**src/rtl/instr_loader_if.sv**
```systemverilog
// -----------------------------------------------------------------------------
// instr_loader_if
//
// Host-side word stream into the instruction loader.
//
// Signals:
//   in_word   [31:0]  instruction word offered by the host
//   in_valid          in_word is valid this cycle
//   in_last           marks the offered word as the final program word
//   in_ready          loader accepts a word on this clock edge
//
// Modports:
//   master  - host/program source (drives word/valid/last, sees ready)
//   slave   - instr_loader (sees word/valid/last, drives ready)
// -----------------------------------------------------------------------------
interface instr_loader_if;
    logic [31:0] in_word;
    logic        in_valid;
    logic        in_last;
    logic        in_ready;

    modport master (
        output in_word,
        output in_valid,
        output in_last,
        input  in_ready
    );

    modport slave (
        input  in_word,
        input  in_valid,
        input  in_last,
        output in_ready
    );
endinterface

```
**src/rtl/instr_loader.sv**
```systemverilog
// -----------------------------------------------------------------------------
// instr_loader
//
// Buffers 32-bit instruction words from the host in a small FIFO and plays
// them into the CPU instruction memory as one-cycle mem_write pulses, each
// followed by GAP_CYCLES idle cycles. Once the word flagged in_last has been
// written, a one-cycle start + cpu_rst launch pulse is issued and the loader
// parks in DONE until restart.
//
// Parameters:
//   DEPTH       FIFO depth in words (power of 2, >= 2)
//   GAP_CYCLES  idle cycles after each mem_write pulse (>= 1)
//   CNT_W       width of words_sent
//
// Ports:
//   clk               system clock, rising edge
//   rst               asynchronous active-high reset
//   host              instr_loader_if.slave (in_word/in_valid/in_last/in_ready)
//   restart           one-cycle pulse, re-arms the loader from DONE only
//   next_instruction  word presented to the CPU instruction memory
//   mem_write         one-cycle write strobe to the CPU
//   start             one-cycle CPU launch
//   cpu_rst           one-cycle CPU reset, coincident with start
//   busy              high in WRITE, GAP and LAUNCH
//   words_sent        mem_write pulses since reset/restart, saturating
//   checksum          running XOR of written words (see below)
//
// Build option:
//   INSTR_LOADER_CHECKSUM_EN  when defined, checksum accumulates the XOR of
//                             every word written; otherwise it is tied to 0.
// -----------------------------------------------------------------------------
module instr_loader #(
    parameter int DEPTH      = 8,
    parameter int GAP_CYCLES = 3,
    parameter int CNT_W      = 8
) (
    input  logic             clk,
    input  logic             rst,
    instr_loader_if.slave    host,
    input  logic             restart,
    output logic [31:0]      next_instruction,
    output logic             mem_write,
    output logic             start,
    output logic             cpu_rst,
    output logic             busy,
    output logic [CNT_W-1:0] words_sent,
    output logic [31:0]      checksum
);

    localparam int AW = $clog2(DEPTH);
    localparam int GW = $clog2(GAP_CYCLES + 1);

    localparam logic [GW-1:0]    GAP_LOAD  = GW'(GAP_CYCLES);
    localparam logic [GW-1:0]    GAP_ONE   = GW'(1);
    localparam logic [AW:0]      PTR_ONE   = (AW+1)'(1);
    localparam logic [AW:0]      FULL_CNT  = (AW+1)'(DEPTH);
    localparam logic [CNT_W-1:0] CNT_ONE   = CNT_W'(1);
    localparam logic [CNT_W-1:0] CNT_ALL1  = {CNT_W{1'b1}};

    typedef enum logic [2:0] {
        S_IDLE   = 3'd0,
        S_WRITE  = 3'd1,
        S_GAP    = 3'd2,
        S_LAUNCH = 3'd3,
        S_DONE   = 3'd4
    } state_t;

    // ------------------------------------------------------------------
    // Declarations
    // ------------------------------------------------------------------
    state_t           state_q, state_d;
    logic [GW-1:0]    gap_q, gap_d;

    logic [31:0]      mem_q [DEPTH];
    logic [AW:0]      wr_ptr_q, wr_ptr_d;
    logic [AW:0]      rd_ptr_q, rd_ptr_d;
    logic [AW:0]      count_s;
    logic             fifo_empty_s;
    logic             fifo_full_s;
    logic [31:0]      head_word_s;

    logic             last_seen_q, last_seen_d;
    logic [CNT_W-1:0] words_sent_q, words_sent_d;
    logic [31:0]      next_instr_q, next_instr_d;

    logic             mem_write_q;
    logic             start_q;
    logic             cpu_rst_q;
    logic             busy_q;

    logic             in_ready_s;
    logic             push_s;
    logic             pop_s;
    logic             clr_s;

    // ------------------------------------------------------------------
    // FIFO status and input handshake
    // ------------------------------------------------------------------
    // Pointers carry one extra wrap bit so full and empty are distinct.
    assign count_s      = wr_ptr_q - rd_ptr_q;
    assign fifo_empty_s = (count_s == {(AW+1){1'b0}});
    assign fifo_full_s  = (count_s == FULL_CNT);
    assign head_word_s  = mem_q[rd_ptr_q[AW-1:0]];

    // Ready depends only on registered state (plus rst, so the host sees
    // in_ready low for the whole reset). Once the last word is in, input is
    // refused until restart re-arms the loader.
    assign in_ready_s = !rst && !fifo_full_s && !last_seen_q &&
                        (state_q != S_LAUNCH) && (state_q != S_DONE);
    assign host.in_ready = in_ready_s;
    assign push_s        = host.in_valid && in_ready_s;

    // ------------------------------------------------------------------
    // FSM next-state logic
    // ------------------------------------------------------------------
    // Next state, gap counter, FIFO pop and restart-clear decisions
    always_comb begin
        state_d = state_q;
        gap_d   = gap_q;
        pop_s   = 1'b0;
        clr_s   = 1'b0;

        case (state_q)
            // IDLE and the final GAP cycle share the same dispatch rules, so
            // the next word follows its predecessor's gap with no dead cycle.
            S_IDLE, S_GAP: begin
                if ((state_q == S_GAP) && (gap_q > GAP_ONE)) begin
                    gap_d   = gap_q - GAP_ONE;
                    state_d = S_GAP;
                end else if (!fifo_empty_s) begin
                    pop_s   = 1'b1;
                    state_d = S_WRITE;
                end else if (last_seen_q) begin
                    state_d = S_LAUNCH;
                end else begin
                    state_d = S_IDLE;
                end
            end

            S_WRITE: begin
                gap_d   = GAP_LOAD;
                state_d = S_GAP;
            end

            S_LAUNCH: begin
                state_d = S_DONE;
            end

            S_DONE: begin
                if (restart) begin
                    clr_s   = 1'b1;
                    state_d = S_IDLE;
                end else begin
                    state_d = S_DONE;
                end
            end

            default: begin
                state_d = S_IDLE;
            end
        endcase
    end

    // ------------------------------------------------------------------
    // Datapath next-state logic
    // ------------------------------------------------------------------
    // FIFO pointers, last flag, word counter and presented word
    always_comb begin
        wr_ptr_d     = wr_ptr_q;
        rd_ptr_d     = rd_ptr_q;
        last_seen_d  = last_seen_q;
        words_sent_d = words_sent_q;
        next_instr_d = next_instr_q;

        if (push_s) begin
            wr_ptr_d = wr_ptr_q + PTR_ONE;
        end else begin
            wr_ptr_d = wr_ptr_q;
        end

        if (pop_s) begin
            rd_ptr_d     = rd_ptr_q + PTR_ONE;
            next_instr_d = head_word_s;
        end else begin
            rd_ptr_d     = rd_ptr_q;
            next_instr_d = next_instr_q;
        end

        if (clr_s) begin
            last_seen_d  = 1'b0;
            words_sent_d = {CNT_W{1'b0}};
        end else begin
            if (push_s && host.in_last) begin
                last_seen_d = 1'b1;
            end else begin
                last_seen_d = last_seen_q;
            end
            // Counted at the pop edge so the count is visible alongside the
            // mem_write pulse it describes.
            if (pop_s && (words_sent_q != CNT_ALL1)) begin
                words_sent_d = words_sent_q + CNT_ONE;
            end else begin
                words_sent_d = words_sent_q;
            end
        end
    end

    // ------------------------------------------------------------------
    // Registers
    // ------------------------------------------------------------------
    // FSM state, gap counter, FIFO pointers and datapath registers
    always_ff @(posedge clk or posedge rst) begin
        if (rst) begin
            state_q      <= S_IDLE;
            gap_q        <= {GW{1'b0}};
            wr_ptr_q     <= {(AW+1){1'b0}};
            rd_ptr_q     <= {(AW+1){1'b0}};
            last_seen_q  <= 1'b0;
            words_sent_q <= {CNT_W{1'b0}};
            next_instr_q <= 32'h0000_0000;
        end else begin
            state_q      <= state_d;
            gap_q        <= gap_d;
            wr_ptr_q     <= wr_ptr_d;
            rd_ptr_q     <= rd_ptr_d;
            last_seen_q  <= last_seen_d;
            words_sent_q <= words_sent_d;
            next_instr_q <= next_instr_d;
        end
    end

    // FIFO storage; validity is tracked by the pointers, so no reset needed
    always_ff @(posedge clk) begin
        if (push_s) begin
            mem_q[wr_ptr_q[AW-1:0]] <= host.in_word;
        end
    end

    // Strobes registered from the next state so they line up with the state
    always_ff @(posedge clk or posedge rst) begin
        if (rst) begin
            mem_write_q <= 1'b0;
            start_q     <= 1'b0;
            cpu_rst_q   <= 1'b0;
            busy_q      <= 1'b0;
        end else begin
            mem_write_q <= (state_d == S_WRITE);
            start_q     <= (state_d == S_LAUNCH);
            cpu_rst_q   <= (state_d == S_LAUNCH);
            busy_q      <= (state_d != S_IDLE) && (state_d != S_DONE);
        end
    end

    assign next_instruction = next_instr_q;
    assign mem_write        = mem_write_q;
    assign start            = start_q;
    assign cpu_rst          = cpu_rst_q;
    assign busy             = busy_q;
    assign words_sent       = words_sent_q;

    // ------------------------------------------------------------------
    // Optional running checksum
    // ------------------------------------------------------------------
`ifdef INSTR_LOADER_CHECKSUM_EN
    function automatic logic [31:0] chk_accumulate(input logic [31:0] acc,
                                                   input logic [31:0] word);
        chk_accumulate = acc ^ word;
    endfunction

    logic [31:0] checksum_q, checksum_d;

    // Checksum folds in the word at its pop, visible during its WRITE cycle
    always_comb begin
        checksum_d = checksum_q;
        if (clr_s) begin
            checksum_d = 32'h0000_0000;
        end else if (pop_s) begin
            checksum_d = chk_accumulate(checksum_q, head_word_s);
        end else begin
            checksum_d = checksum_q;
        end
    end

    // Checksum register
    always_ff @(posedge clk or posedge rst) begin
        if (rst) begin
            checksum_q <= 32'h0000_0000;
        end else begin
            checksum_q <= checksum_d;
        end
    end

    assign checksum = checksum_q;
`else
    assign checksum = 32'h0000_0000;
`endif

endmodule

```
**src/flat_wrapper.sv**
```systemverilog
// flat-port wrapper written by rule: the top's interface ports become plain ports
module instr_loader_flat 
#(
    parameter int DEPTH      = 8,
    parameter int GAP_CYCLES = 3,
    parameter int CNT_W      = 8
)
  (clk, rst, restart, next_instruction, mem_write, start, cpu_rst, busy, words_sent, checksum, host_in_word, host_in_valid, host_in_last, host_in_ready);
  instr_loader_if host_i ();
  input  logic clk;
  input  logic rst;
  input  logic restart;
  output logic [31:0] next_instruction;
  output logic mem_write;
  output logic start;
  output logic cpu_rst;
  output logic busy;
  output logic [CNT_W-1:0] words_sent;
  output logic [31:0] checksum;
  input wire logic [$bits(host_i.in_word)-1:0] host_in_word;
  input wire logic [$bits(host_i.in_valid)-1:0] host_in_valid;
  input wire logic [$bits(host_i.in_last)-1:0] host_in_last;
  output wire logic [$bits(host_i.in_ready)-1:0] host_in_ready;
  assign host_i.in_word = host_in_word;
  assign host_i.in_valid = host_in_valid;
  assign host_i.in_last = host_in_last;
  assign host_in_ready = host_i.in_ready;
  instr_loader #(.DEPTH(DEPTH), .GAP_CYCLES(GAP_CYCLES), .CNT_W(CNT_W)) u_core (.clk(clk), .rst(rst), .host(host_i), .restart(restart), .next_instruction(next_instruction), .mem_write(mem_write), .start(start), .cpu_rst(cpu_rst), .busy(busy), .words_sent(words_sent), .checksum(checksum));
endmodule
```
**config.mk**
```make
export PLATFORM = asap7
export DESIGN_NAME = instr_loader_flat
export DESIGN_NICKNAME = d
export VERILOG_FILES = /design/src/rtl/instr_loader_if.sv /design/src/rtl/instr_loader.sv /design/src/flat_wrapper.sv
export SDC_FILE = /design/constraint.sdc
export NUM_CORES = 1
export LEC_CHECK = 0
export ABC_CLOCK_PERIOD_IN_PS = 803
export BUFFER_PORTS_ARGS = -buffer_cell BUFx2_ASAP7_75t_R
export CAP_MARGIN = 5
export CORE_MARGIN = 1
export CORE_UTILIZATION = 60
export CORNER = BC
export DETAILED_ROUTE_END_ITERATION = 8
export PLACE_DENSITY = 0.81
export SYNTH_ARGS = -nofsm -noshare
export SYNTH_HDL_FRONTEND = slang
export SYNTH_SLANG_ARGS = --single-unit
```
**constraint.sdc**
```tcl
# times in ps, capacitances in fF
create_clock -name clk -period 803 [get_ports clk]
set_clock_uncertainty 5 [all_clocks]
set_input_delay 80.3 -clock clk [delete_from_list [all_inputs] [get_ports clk]]
set_output_delay 80.3 -clock clk [all_outputs]
set_load 2 [all_outputs]
```
After elaboration in Yosys (flattened, before gate mapping)
Memory sizes are Yosys's and may differ from the RTL's. A register that Yosys moved wholly into a read port is not among the register bits.
Index checks and enable logic that the tools add are counted.
{ "totals": {"ramBits": 256, "mem_count": 1, "output_inout_bits": 77, "word_cells": 66, "in_bits": 37, "ff_bits": 25} }
{ "memory_table": {"columns": ["memory", "depth", "width", "rd", "rd_clocked_by_memory_dff", "wr", "line", "source"], "rows": [
  ["u_core.mem_q", 8, 32, 1, 1, 1, "instr_loader.sv:74", "logic [31:0] mem_q [DEPTH];"]
]} }
{ "classes": {"n_reduce_logical": 20, "muxes": 18, "addsub": 5, "n_eq_ne": 12, "n_lt_le_gt_ge": 1} }
{ "ops": {"columns": ["operator", "n"], "rows": [
  ["2-to-1 mux 8 bit", 2],
  ["one-hot mux 3 bit (4 select lines)", 1],
  ["equality test 3 x 2 -> 1 bit (second input constant)", 3],
  ["logical AND 1 bit", 9],
  ["2-to-1 mux 1 bit", 9],
  ["2-to-1 mux 3 bit", 3],
  ["adder 4 x 1 -> 4 bit (second input constant)", 2],
  ["adder 8 x 1 -> 8 bit (second input constant)", 1],
  ["inequality test 8 bit (second input constant)", 1],
  ["equality test 3 x 1 -> 1 bit (second input constant)", 2],
  ["inequality test 3 bit (second input constant)", 2],
  ["nonzero test 2 bit", 3],
  ["equality test 4 bit (second input constant)", 1],
  ["logical NOT 4 bit", 1],
  ["2-to-1 mux 2 bit", 2],
  ["one-hot mux 2 bit (2 select lines)", 1],
  ["subtractor 4 bit", 1],
  ["equality test 3 bit (second input constant)", 1],
  ["logical NOT 1 bit", 3],
  ["logical NOT 3 bit", 1],
  ["inequality test 3 x 2 -> 1 bit (second input constant)", 1],
  ["nonzero test 3 bit", 1],
  ["greater-than comparator 2 x 1 -> 1 bit (second input constant)", 1],
  ["inequality test 2 x 1 -> 1 bit (second input constant)", 1],
  ["3 further kinds", 3]
]} }

Depth between registers and ports, before layout
Gate-level depths: netlist of run 1.
{ "depth": {"ltp_word": 11, "depth_mapped": 9, "mapped_depth_nobuf": 6} }

Worst setup path after synthesis of run 1
OpenSTA, ideal clock, no wires.
{ "synth_timing": {"kind": "input port to flip-flop", "start": "input rst", "end": "memory u_core.mem_q[1][26]", "required_ps": 782.9, "path_buffers": 2, "setup_ps": 15.1, "path_slack_ps": 420.9, "arrival_time_ps": 362.1, "cell_stages": 7, "path_cell_list": "INVx1 > OA211x2 > AND4x1 > BUFx3 > NAND2x2 > BUFx2 > OA21x2"} }
{ "synth_between": {"elab_chain_cells": 8} }
{ "synth_rtl": {"columns": ["item", "line", "source"], "rows": [
  ["start, declared", "flat_wrapper.sv:11", "input logic rst;"],
  ["logical NOT 1 bit", "instr_loader.sv:108", "assign in_ready_s = !rst && !fifo_full_s && !last_seen_q &&"],
  ["logical AND 1 bit (3 in a row)", "instr_loader.sv:108", null],
  ["logical AND 1 bit", "instr_loader.sv:109", "(state_q != S_LAUNCH) && (state_q != S_DONE);"],
  ["logical AND 1 bit", "instr_loader.sv:111", "assign push_s = host.in_valid && in_ready_s;"],
  ["2-to-1 mux 1 bit", "instr_loader.sv:234", "if (push_s) begin"],
  ["2-to-1 mux 1 bit (not written as such)", "instr_loader.sv:235", "mem_q[wr_ptr_q[AW-1:0]] <= host.in_word;"],
  ["end, declared", "instr_loader.sv:74", null]
]} }
Every way passes these cells.

Worst setup path after layout of run 1
{ "layout_timing": {"start": "register u_core.rd_ptr_q[0]", "end": "register u_core.next_instr_q[29], in the netlist u_core.next_instruction[29], read port of u_core.mem_q"} }
{ "layout_between": {"elab_chain_cells": 5} }
{ "layout_rtl": {"columns": ["item", "line", "source"], "rows": [
  ["start, declared", "instr_loader.sv:76", "logic [AW:0] rd_ptr_q, rd_ptr_d;"],
  ["start signal, assigned", "instr_loader.sv:217", "rd_ptr_q <= {(AW+1){1'b0}};"],
  ["start signal, assigned", "instr_loader.sv:225", "rd_ptr_q <= rd_ptr_d;"],
  ["subtractor 4 bit", "instr_loader.sv:100", "assign count_s = wr_ptr_q - rd_ptr_q;"],
  ["logical NOT 4 bit", "instr_loader.sv:101", "assign fifo_empty_s = (count_s == {(AW+1){1'b0}});"],
  ["2-to-1 mux 1 bit", "instr_loader.sv:130", "end else if (!fifo_empty_s) begin"],
  ["2-to-1 mux 1 bit", "instr_loader.sv:127", "if ((state_q == S_GAP) && (gap_q > GAP_ONE)) begin"],
  ["2-to-1 mux 1 bit", "instr_loader.sv:123", "case (state_q)"],
  ["end, declared", "instr_loader.sv:84", "logic [31:0] next_instr_q, next_instr_d;"]
]} }
Several ways; a longest one is shown, not always the timed one.
A chain may end at the register's enable or synchronous reset.

==> out/results.ini, run 1 <==
[cts]
root_buffer = BUFx4
cts_buffers = 37
cts_tree = built
clock_sinks = 313
cts_setup_buffers = 0
clock_path_buffers = 3
postCtsHoldBufs = 0
clock_latency_ps = 73
clk_pin_slew_ps = 12
htree_levels = 2
cts_resized = 0

[worst_setup_path]
r2r_end = u_core.next_instruction[29]$_DFFE_PP0P_
cp_max_fo = 113
cp-start-kind = flop
reg2reg_depth = 7
max_stage_delay_ps = 166
end_kind = flop
r2r_start = u_core.rd_ptr_q[0]$_DFFE_PP0P_
rrSetupSlack_ps = 222
arrival_ps = 641
crit_chain = BUFx3, BUFx6f, INVx1, OA211x2, AO21x1, OA211x2, AO21x2
crit_top_cell = OA211x2
crit_type = flop to flop
cp_slowest_cell = INVx1
crit_required_ps = 863

[sta]
fin_crit_sh = 0.723
worst_pin_slew_ps = 442
rsz0062_at_grt = no
slew_viol_final = 63
max_freq_mhz = 1720
timing.slew.headroom = -0.380
period_minus_slack_ps = 581
worst_slack_ps = 222
fin_setup_tns_ps = 0
setup_viol = 0
hold_viol_final = 0

[finish]
antenna_cells = 0
num-fill-cells = 1938
fin_nets = 1848
finish.utilization = 0.636
area_growth_pct = 5.00
drive_gt1_frac = 0.230
fin_cells = 1979

[floorplan]
pin_count = 114
dieHeight_um = 21.0
floorplan.die.width_um = 21.0
dieArea_sq_um = 443
initial_core_util = 0.606
fp-row-count = 70
coreArea_sq_um = 359

[hold_path]
holdPathStages = 2
hold_start = restart
hp-class = primary input to flop
worst_hold_path.endpoint = u_core.words_sent[7]$_DFFE_PP0P_

[global_route]
top_usage_layer = M2
m3_usage = 0.245
grt_pass1_wl_um = 6850
use_m2 = 0.282
grt_max_degree = 119
grt_pass1_vias = 14000
grt.total_usage = 0.118
use_m4 = 0.0240
grt_overflow_total = 0

[synthesis]
synthCells = 1767
yosysUniqueCellTypes = 36
synthTopCellsByArea = DFFHQNx1 34%, AO21x1 11%, DFFASRHQNx1 9.9%
syn_avg_cell_area_sq_um = 0.123
synth_area_leader_cell = DFFHQNx1
synth_top_area_frac = 0.343
ys_async_sr_fraction = 0.182
ys_warn_count = 1
ys_ff_latch = 313
synth_common_cells = 281 x INVx1, 265 x AO21x1, 256 x DFFHQNx1, 171 x AND3x1, 156 x BUFx2
netlist_area_sq_um = 218
synth.most_common_cell = INVx1
synth-main-ff-cell = DFFHQNx1
synth_seq_area_share = 0.442

[status]
outcome = finished, violations left
violations = slew limit

[placement]
pre_cts_ws_ps = 344
dp_hpwl_um = 2500
place.gp.congestion = 0.552
io_buffers = 81
dp.cells = 1912

[route]
viasPerCell = 7.76
ant_nets = 0
post-route-drc-count = 0
drtIter0Drc = 438
vias = 15400
routed_wl_um = 4340
dr.pass1.iters = 4
wire_per_inst_um = 2.19

[flow_run]
drv_cap = 0

[pwr]
power_density_nw_per_um2 = 13500
p_leak_nw = 134
ir_worst_vdd_mv = 5.05

==> cell type report <==
| class | count | area, sq um | area share |
|---|---|---|---|
| Inverter | 282 | 12.4 | 0.0544 |
| Tie cell | 89 | 3.89 | 0.0170 |
| Multi-Input combinational cell | 994 | 95.1 | 0.417 |
| Clock inverter | 1 | 0.0729 | 0.000319 |
| Tap cell | 140 | 4.08 | 0.0179 |
| Clock buffer | 66 | 9.37 | 0.0410 |
| Sequential cell | 313 | 96.3 | 0.421 |
| Timing Repair Buffer | 94 | 7.16 | 0.0313 |
==> per-layer routing <==
metal | part of all wire | wire length, um
M7 | 0 | 0
M6 | 0 | 0
M5 | 0.029 | 127
M4 | 0.12 | 500
M3 | 0.49 | 2110
M2 | 0.37 | 1600
==> worst max-delay path, delay by kind of cell (launching register included) <==
family	cells	cell delay [ps]
AOI/OAI and AO/OA	4	139
buffers and inverters	3	245
DFF	1	39
==> stage by stage <==
step | hold slack (ps) | total power [mW] | area, sq um
global placement | 38.7 | 2.55 | 219
detailed placement | 38.5 | 2.57 | 219
CTS | 5.85 | 3.05 | 228
global route | 4.27 | 3.15 | 228
finish | 9.04 | 3.08 | 228
floorplan | 36.0 | 2.44 | 221
==> cells by family after synthesis <==
group	after synthesis	share of synthesized area
AOI/OAI and AO/OA	499	0.226
xor gates and xnor gates	16	0.0119
buffers and inverters	458	0.120
DFF	313	0.442
other	2	0.000402
and+or+nand+nor	479	0.199
==> flip-flops by register name, indices dropped and copies added, names as in the netlist <==
name,count
u_core.wr_ptr_q,4
u_core.start,1
u_core.rd_ptr_q,4
u_core.mem_q,256
u_core.state_q,3
u_core.gap_q,2
u_core.busy,1
u_core.next_instruction,32
u_core.last_seen_q,1
u_core.words_sent,8
u_core.mem_write,1
==> how the worst max path moves through the flow <==
stage	startpoint	to	cells past startpoint
final	u_core.rd_ptr_q[0]$_DFFE_PP0P_	u_core.next_instruction[29]$_DFFE_PP0P_	7
after global routing	u_core.rd_ptr_q[2]$_DFFE_PP0P_	u_core.mem_q[4][14]$_DFFE_PP_	5
after CTS	u_core.rd_ptr_q[2]$_DFFE_PP0P_	u_core.mem_q[4][14]$_DFFE_PP_	5
after detailed placement	u_core.rd_ptr_q[2]$_DFFE_PP0P_	u_core.mem_q[4][14]$_DFFE_PP_	5
after global placement	u_core.rd_ptr_q[2]$_DFFE_PP0P_	u_core.mem_q[4][13]$_DFFE_PP_	5
after floorplan	rst	u_core.mem_q[1][26]$_DFFE_PP_	7
==> cells in the final DEF, fill, tap and decap left out, types with 2 or more instances in the layout <==
cell / synthesis / layout
OAI21x1: 3 / 3
AO21x2: 28 / 28
BUFx2: 156 / 98
OR4x1: 42 / 41
OA211x2: 130 / 130
BUFx4: 0 / 6
BUFx6f: 3 / 2
NAND2x1: 137 / 137
AO21x1: 265 / 265
OR2x2: 3 / 3
AND4x1: 35 / 35
XOR2x2: 5 / 5
TIEHIx1: 1 / 57
AND3x1: 171 / 171
BUFx3: 15 / 11
BUFx24: 0 / 2
XNOR2x2: 10 / 10
OR4x2: 1 / 2
INVx1: 281 / 280
BUFx4f: 0 / 9
OR3x1: 40 / 40
NOR2x1: 36 / 36
AND2x2: 8 / 8
OA21x2: 70 / 70
BUFx8: 0 / 32
TIELOx1: 1 / 32
DFFASRHQNx1: 57 / 57
DFFHQNx1: 256 / 256
==> power breakdown <==
| group | total [mW] | internal, mW | switching, mW |
|---|---|---|---|
| Clock | 0.496 | 0.284 | 0.212 |
| Combinational | 1.39 | 0.722 | 0.668 |
| Sequential | 1.19 | 1.04 | 0.159 |
Note: power is estimated with default switching activity, not from simulation.
==> run 2: changes to the inputs <==
--- a/config.mk
+++ b/config.mk
@@ -5,7 +5,7 @@
 export SDC_FILE = /design/constraint.sdc
 export NUM_CORES = 1
 export LEC_CHECK = 0
-export ABC_CLOCK_PERIOD_IN_PS = 803
+export ABC_CLOCK_PERIOD_IN_PS = 610
 export BUFFER_PORTS_ARGS = -buffer_cell BUFx2_ASAP7_75t_R
 export CAP_MARGIN = 5
 export CORE_MARGIN = 1
==> constraint.sdc (replaced) <==
# times in ps, capacitances in fF
create_clock -name clk -period 610 [get_ports clk]
set_clock_uncertainty 5 [all_clocks]
set_input_delay 61 -clock clk [delete_from_list [all_inputs] [get_ports clk]]
set_output_delay 61 -clock clk [all_outputs]
set_load 2 [all_outputs]
==> run 2 against run 1 <==
Against the previous run:
- count of clock-buffer cells in the layout fell by 8
- sequential cell count did not move
- sequential share of layout area is 0.12 points higher
- critical path depth shrank 2
- critical endpoint is now u_core.mem_q[5][12]$_DFFE_PP_
- combinational power up 34%
- the flow still finishes with violations (slew limit)
- setup slack worse by 28 ps
- fmax increased by 40%
- hold slack worse by 4.5 ps
- clock power is 20% higher
- non-clock buffer count rose by 6
- highest routed layer is now M7
==> out/results.ini, run 2 (synthesis gave the netlist of run 1 again) <==
[pwr]
total_power_mw = 4.00  ; +30%
p_leak_nw = 134  ; -0.44%
ir_worst_vdd_mv = 6.19  ; +22%
power_density_nw_per_um2 = 17600  ; +30%

[global_route]
grt_pass1_vias = 14100  ; +0.61%
grt_overflow_total = 0  ; unchanged
grt_pass1_wl_um = 7060  ; +3.0%
grt.total_usage = 0.123  ; +0.00455
grt_max_degree = 111  ; -6.7%

[status]
outcome = finished, violations left
violations = slew limit

[cts]
cts_tree = built
cts_buffers = 36  ; -2.7%
root_buffer = BUFx4
clock_path_buffers = 3  ; unchanged
htree_levels = 2  ; unchanged
cts_setup_buffers = 0  ; unchanged
clock_latency_ps = 71  ; -2 ps
clk_pin_slew_ps = 12  ; about the same
clock_sinks = 313  ; unchanged

[route]
ant_nets = 0  ; unchanged
drtIter0Drc = 495  ; +13%
vias = 15500  ; +1.0%
routed_wl_um = 4490  ; +3.5%
dr.pass1.iters = 4  ; unchanged
post-route-drc-count = 0  ; unchanged
viasPerCell = 7.84  ; +1.0%
wire_per_inst_um = 2.27  ; +3.5%

[hold_path]
hp-class = primary input to asynchronous set/reset pin

[sta]
hold_viol_final = 0  ; unchanged
fin_setup_tns_ps = 0  ; unchanged
fin_hold_ws_ps = 4.58  ; -4.46 ps
timing.slew.headroom = -0.307  ; +0.0736
worst_pin_slew_ps = 418  ; -23.5 ps
slew_viol_final = 69  ; +9.5%
period_minus_slack_ps = 416  ; -165 ps
max_freq_mhz = 2400  ; +40%
rsz0062_at_grt = no
fin_crit_sh = 0.683  ; -0.0408
setup_viol = 0  ; unchanged

[finish]
layout_common_cells = 280 x INVx1, 265 x AO21x1, 256 x DFFHQNx1
fin_nets = 1853  ; +0.27%
design_area_sq_um = 228  ; -0.29%
mostFrequentLayoutCell = INVx1
area_growth_pct = 4.69
largest_register_ffs = 256  ; unchanged
drive_gt1_frac = 0.230  ; unchanged
antenna_cells = 0  ; unchanged

[floorplan]
initial_core_util = 0.606  ; unchanged
dieHeight_um = 21.0  ; unchanged
coreArea_sq_um = 359  ; unchanged
pin_count = 114  ; unchanged
floorplan.die.width_um = 21.0  ; unchanged
dieArea_sq_um = 443  ; unchanged
fp-row-count = 70  ; unchanged

[worst_setup_path]
crit_chain = INVx1, OR4x1, OR4x2, NAND2x1, OA21x2
cp_num_buf_inv = 1  ; -2
critPathTopFamily = simple AND/OR/NAND/NOR gates
crit_type = flop to flop
cp-start-kind = flop
crit_required_ps = 665  ; -199 ps
end_kind = flop
arrival_ps = 471  ; -170 ps
max_stage_delay_ps = 92  ; -73 ps
cp_max_fo = 64  ; -43%
cp_slowest_cell = OR4x2

[flow_run]
drv_cap = 0  ; unchanged

[placement]
place_area_sq_um = 219  ; +0.15%
place.gp.congestion = 0.563  ; +2.0%
dp_hpwl_um = 2580  ; +3.2%
io_buffers = 81  ; unchanged

## run 2: worst reg2reg max path: stages (launching register included)
cell and delay (ps):
DFFASRHQNx1 90, INVx1 62, OR4x1 39, OR4x2 93, NAND2x1 96, OA21x2 20
## run 2: where the power goes
group / switching, mW / internal (mW)
logic: 0.914 / 0.947
clock network: 0.273 / 0.320
registers: 0.184 / 1.36
## run 2: layout make-up
type / count / area, sq um
Fill cell: 1938 / 132
Tap cell: 140 / 4.08
Inverter: 282 / 12.4
Tie cell: 89 / 3.89
Timing Repair Buffer: 100 / 7.70
Clock inverter: 3 / 0.219
Multi-Input combinational cell: 994 / 95.1
Sequential cell: 313 / 96.3
Clock buffer: 58 / 8.02
## run 2: what timing repair did
action                                 4_1_cts  5_1_grt
endpoints found under the hold margin        2        1
hold buffers                                 2        1
gates resized for setup                      0        0
## run 2: through the flow
| stage | setup slack [ps] | std cells | utilization |
|---|---|---|---|
| final | 194 | 1979 | 0.634 |
| after global routing | 180 | 1979 | 0.634 |
| after CTS | 202 | 1978 | 0.634 |
| after detailed placement | 196 | 1915 | 0.610 |
| after global placement | 197 | 1915 | 0.610 |
| after floorplan | 247 | 1854 | - |
## run 2: worst paths after layout
check,startpoint,endpoint,slack [ps],cells past startpoint
setup / recovery,u_core.wr_ptr_q[1]$_DFFE_PP0P_,u_core.mem_q[5][12]$_DFFE_PP_,194,5
hold / removal,rst,u_core.state_q[1]$_DFF_PP0_,5,2
setup reg to reg,u_core.wr_ptr_q[1]$_DFFE_PP0P_,u_core.mem_q[5][12]$_DFFE_PP_,194,5
hold reg to reg,u_core.words_sent[7]$_DFFE_PP0P_,u_core.words_sent[7]$_DFFE_PP0P_,39,1
max in group asynchronous,rst,u_core.words_sent[3]$_DFFE_PP0P_,510,3
min in group clk,host_in_word[5],u_core.mem_q[5][5]$_DFFE_PP_,8,2
## run 2: per-layer routing
metal	vias to the layer above	routed length, um	GRT usage	part of all wire
M2	8333	1600	0.290	0.36
M5	2	120	0.0248	0.027
M7	-	3	0.00116	0.00067
M1	5879	-	-	-
M3	1159	2210	0.256	0.49
M4	134	550	0.0256	0.12
M6	2	0	0	0
==> run 3: changes to the inputs <==
--- a/config.mk
+++ b/config.mk
@@ -5,7 +5,7 @@
 export SDC_FILE = /design/constraint.sdc
 export NUM_CORES = 1
 export LEC_CHECK = 0
-export ABC_CLOCK_PERIOD_IN_PS = 610
+export ABC_CLOCK_PERIOD_IN_PS = 424
 export BUFFER_PORTS_ARGS = -buffer_cell BUFx2_ASAP7_75t_R
 export CAP_MARGIN = 5
 export CORE_MARGIN = 1
==> constraint.sdc (replaced) <==
# times in ps, capacitances in fF
create_clock -name clk -period 424 [get_ports clk]
set_clock_uncertainty 5 [all_clocks]
set_input_delay 42.4 -clock clk [delete_from_list [all_inputs] [get_ports clk]]
set_output_delay 42.4 -clock clk [all_outputs]
set_load 2 [all_outputs]
==> run 3 against run 2 <==
Against the previous run:
- the run now ends clean
- fmax grew 18%
- combinational power grew 42%
- register-to-register slack lost 120 ps
- sequential power grew 44%
- routed wire length grew 1.8%
- highest routed layer is now M6
- first-iteration DRC count shrank 10%
==> out/results.ini, run 3 (synthesis gave the netlist of run 1 again) <==
[sta]
slew_viol_final = 0  ; -100%
timing.slew.headroom = 0.252  ; +0.559
fin_crit_sh = 0.834  ; +0.152
setup_viol = 0  ; unchanged
rsz0062_at_grt = no
max_freq_mhz = 2830  ; +18%
hold_viol_final = 0  ; unchanged
worst_pin_slew_ps = 239  ; -179 ps
period_minus_slack_ps = 354  ; -62.6 ps
worst_slack_ps = 70.2  ; -123 ps
fin_setup_tns_ps = 0  ; unchanged

[pwr]
clkPwrFrac = 0.151  ; +0.003
pwr-share-comb = 0.461  ; -0.004
ir_worst_vdd_mv = 7.91  ; +28%
power_switching_mw = 1.99  ; +45%
seqPwrFrac = 0.388  ; about the same
p_int_mw = 3.77  ; +43%
p_leak_nw = 138  ; +3.5%
swShare = 0.345  ; +0.00235
power_density_nw_per_um2 = 24600  ; +40%

[route]
viasPerCell = 7.67  ; -2.1%
m4_wirelength_um = 602  ; +9.5%
post-route-drc-count = 0  ; unchanged
wl_m2_um = 1600  ; -0.31%
vias = 15800  ; +2.0%
drtIter0Drc = 444  ; -10%
routed_wl_um = 4570  ; +1.8%
dr.pass1.iters = 4  ; unchanged
ant_nets = 0  ; unchanged
route.m3.wl_um = 2220  ; +0.32%
wire_per_inst_um = 2.22  ; -2.3%

[floorplan]
dieArea_sq_um = 443  ; unchanged
fp-row-count = 70  ; unchanged
pin_count = 114  ; unchanged
coreArea_sq_um = 359  ; unchanged
dieHeight_um = 21.0  ; unchanged
floorplan.die.width_um = 21.0  ; unchanged
initial_core_util = 0.606  ; unchanged

[finish]
design_area_sq_um = 234  ; +2.8%
fin_nets = 1933  ; +4.3%
layout_common_cells = 281 x INVx1, 265 x AO21x1, 256 x DFFHQNx1
drive_gt1_frac = 0.263  ; +0.0327
area_growth_pct = 7.62
mostFrequentLayoutCell = INVx1
largest_register_ffs = 256  ; unchanged
num-fill-cells = 1928  ; -0.52%
antenna_cells = 0  ; unchanged

[worst_setup_path]
crit_chain = XOR2x2, OR4x2, AND4x1, BUFx3, NAND2x2, OA21x2
cp_max_fo = 66  ; +3.1%
crit_required_ps = 482  ; -183 ps
arrival_ps = 412  ; -59 ps
crit_type = flop to flop
max_stage_delay_ps = 76  ; -17 ps
cp_slowest_cell = DFFASRHQNx1
cp-start-kind = flop
end_kind = flop

[placement]
place_area_sq_um = 220  ; +0.43%
place.gp.congestion = 0.560  ; -0.46%
io_buffers = 81  ; unchanged
dp_hpwl_um = 2600  ; +0.59%
pre_cts_ws_ps = 83.5  ; -112 ps

[hold_path]
hp-class = primary input to asynchronous set/reset pin

[status]
outcome = finished, final reports clean

[cts]
postCtsHoldBufs = 71  ; +69
cts_tree = built
clock_latency_ps = 72  ; about the same
clk_pin_slew_ps = 12  ; about the same
cts_setup_buffers = 0  ; unchanged
root_buffer = BUFx4
cts_buffers = 36  ; unchanged
clock_sinks = 313  ; unchanged
cts_resized = 0  ; unchanged
clock_path_buffers = 3  ; unchanged
htree_levels = 2  ; unchanged

[global_route]
grt_max_degree = 100  ; -9.9%
grt_pass1_wl_um = 7150  ; +1.3%
grt_pass1_vias = 14400  ; +2.1%
grt_overflow_total = 0  ; unchanged
grt.total_usage = 0.125  ; +0.00246

[flow_run]
drv_cap = 0  ; unchanged

run 3: cell types whose count changed in the layout (fill, tap and decap cells not counted):
cell	change
BUFx2	+70
BUFx4	+1
INVx1	+1
BUFx4f	+3
INVx2	+1
BUFx6f	+1
INVx3	-3
BUFx3	+9
run 3: path summary, 6_finish.rpt:
kind | startpoint | to | slack [ps] | cells past startpoint
max in group asynchronous | rst | u_core.next_instruction[7]$_DFFE_PP0P_ | 321 | 5
hold reg to reg | u_core.mem_q[3][5]$_DFFE_PP_ | u_core.mem_q[3][5]$_DFFE_PP_ | 40 | 2
setup / recovery | u_core.rd_ptr_q[0]$_DFFE_PP0P_ | u_core.mem_q[1][26]$_DFFE_PP_ | 70 | 6
hold / removal | rst | u_core.words_sent[3]$_DFFE_PP0P_ | 7 | 4
min in group clk | host_in_word[4] | u_core.mem_q[4][4]$_DFFE_PP_ | 7 | 4
setup reg to reg | u_core.rd_ptr_q[0]$_DFFE_PP0P_ | u_core.mem_q[1][26]$_DFFE_PP_ | 70 | 6
run 3: power by group through the flow:
stage | Sequential (mW) | Combinational [mW] | Clock [mW]
4_1_cts | 2.23 | 2.62 | 0.874
2_1_floorplan | 2.22 | 2.40 | 0
3_5_place_dp | 2.27 | 2.59 | 0
3_3_place_gp | 2.26 | 2.56 | 0
5_1_grt | 2.26 | 2.75 | 0.906
6_report | 2.23 | 2.65 | 0.871
run 3: critical path, delay by kind of cell, from the launching register on:
kind                      cells  cell delay (ps)
buffers and inverters         1               35
and+or+nand+nor               3              126
xor gates and xnor gates      1               31
DFF                           1               76
AOI/OAI and AO/OA             1               31
run 3: through the flow:
| stage | instances | hold slack [ps] | total power [mW] | utilization |
|---|---|---|---|---|
| 2_1_floorplan | 1854 | 32.9 | 4.62 | - |
| 3_3_place_gp | 1925 | 38.6 | 4.82 | 0.613 |
| 3_5_place_dp | 1925 | 38.5 | 4.86 | 0.613 |
| 4_1_cts | 2060 | 0.414 | 5.73 | 0.651 |
| 5_1_grt | 2062 | 2.65 | 5.91 | 0.652 |
| 6_report | 2062 | 6.61 | 5.75 | 0.652 |
run 3: layout make-up:
| class | count | area, sq um | area share |
|---|---|---|---|
| flip-flops and latches | 313 | 96.3 | 0.411 |
| multi-input cells | 994 | 95.1 | 0.406 |
| repair buffers | 180 | 13.7 | 0.0587 |
| inverters | 282 | 12.4 | 0.0531 |
| clock buffers | 62 | 8.47 | 0.0362 |
| well taps | 140 | 4.08 | 0.0174 |
| tie cells | 89 | 3.89 | 0.0166 |
| clock inverters | 2 | 0.102 | 0.000436 |
run 3: layer usage:
layer  global-route usage  up-vias  share of wire
M1                      -     6041              -
M2                  0.293     8470           0.35
M3                  0.257     1160           0.49
M4                 0.0293      147           0.13
M5                 0.0304        2          0.033
M6                      0        0        0.00022
M7                      0        -              0
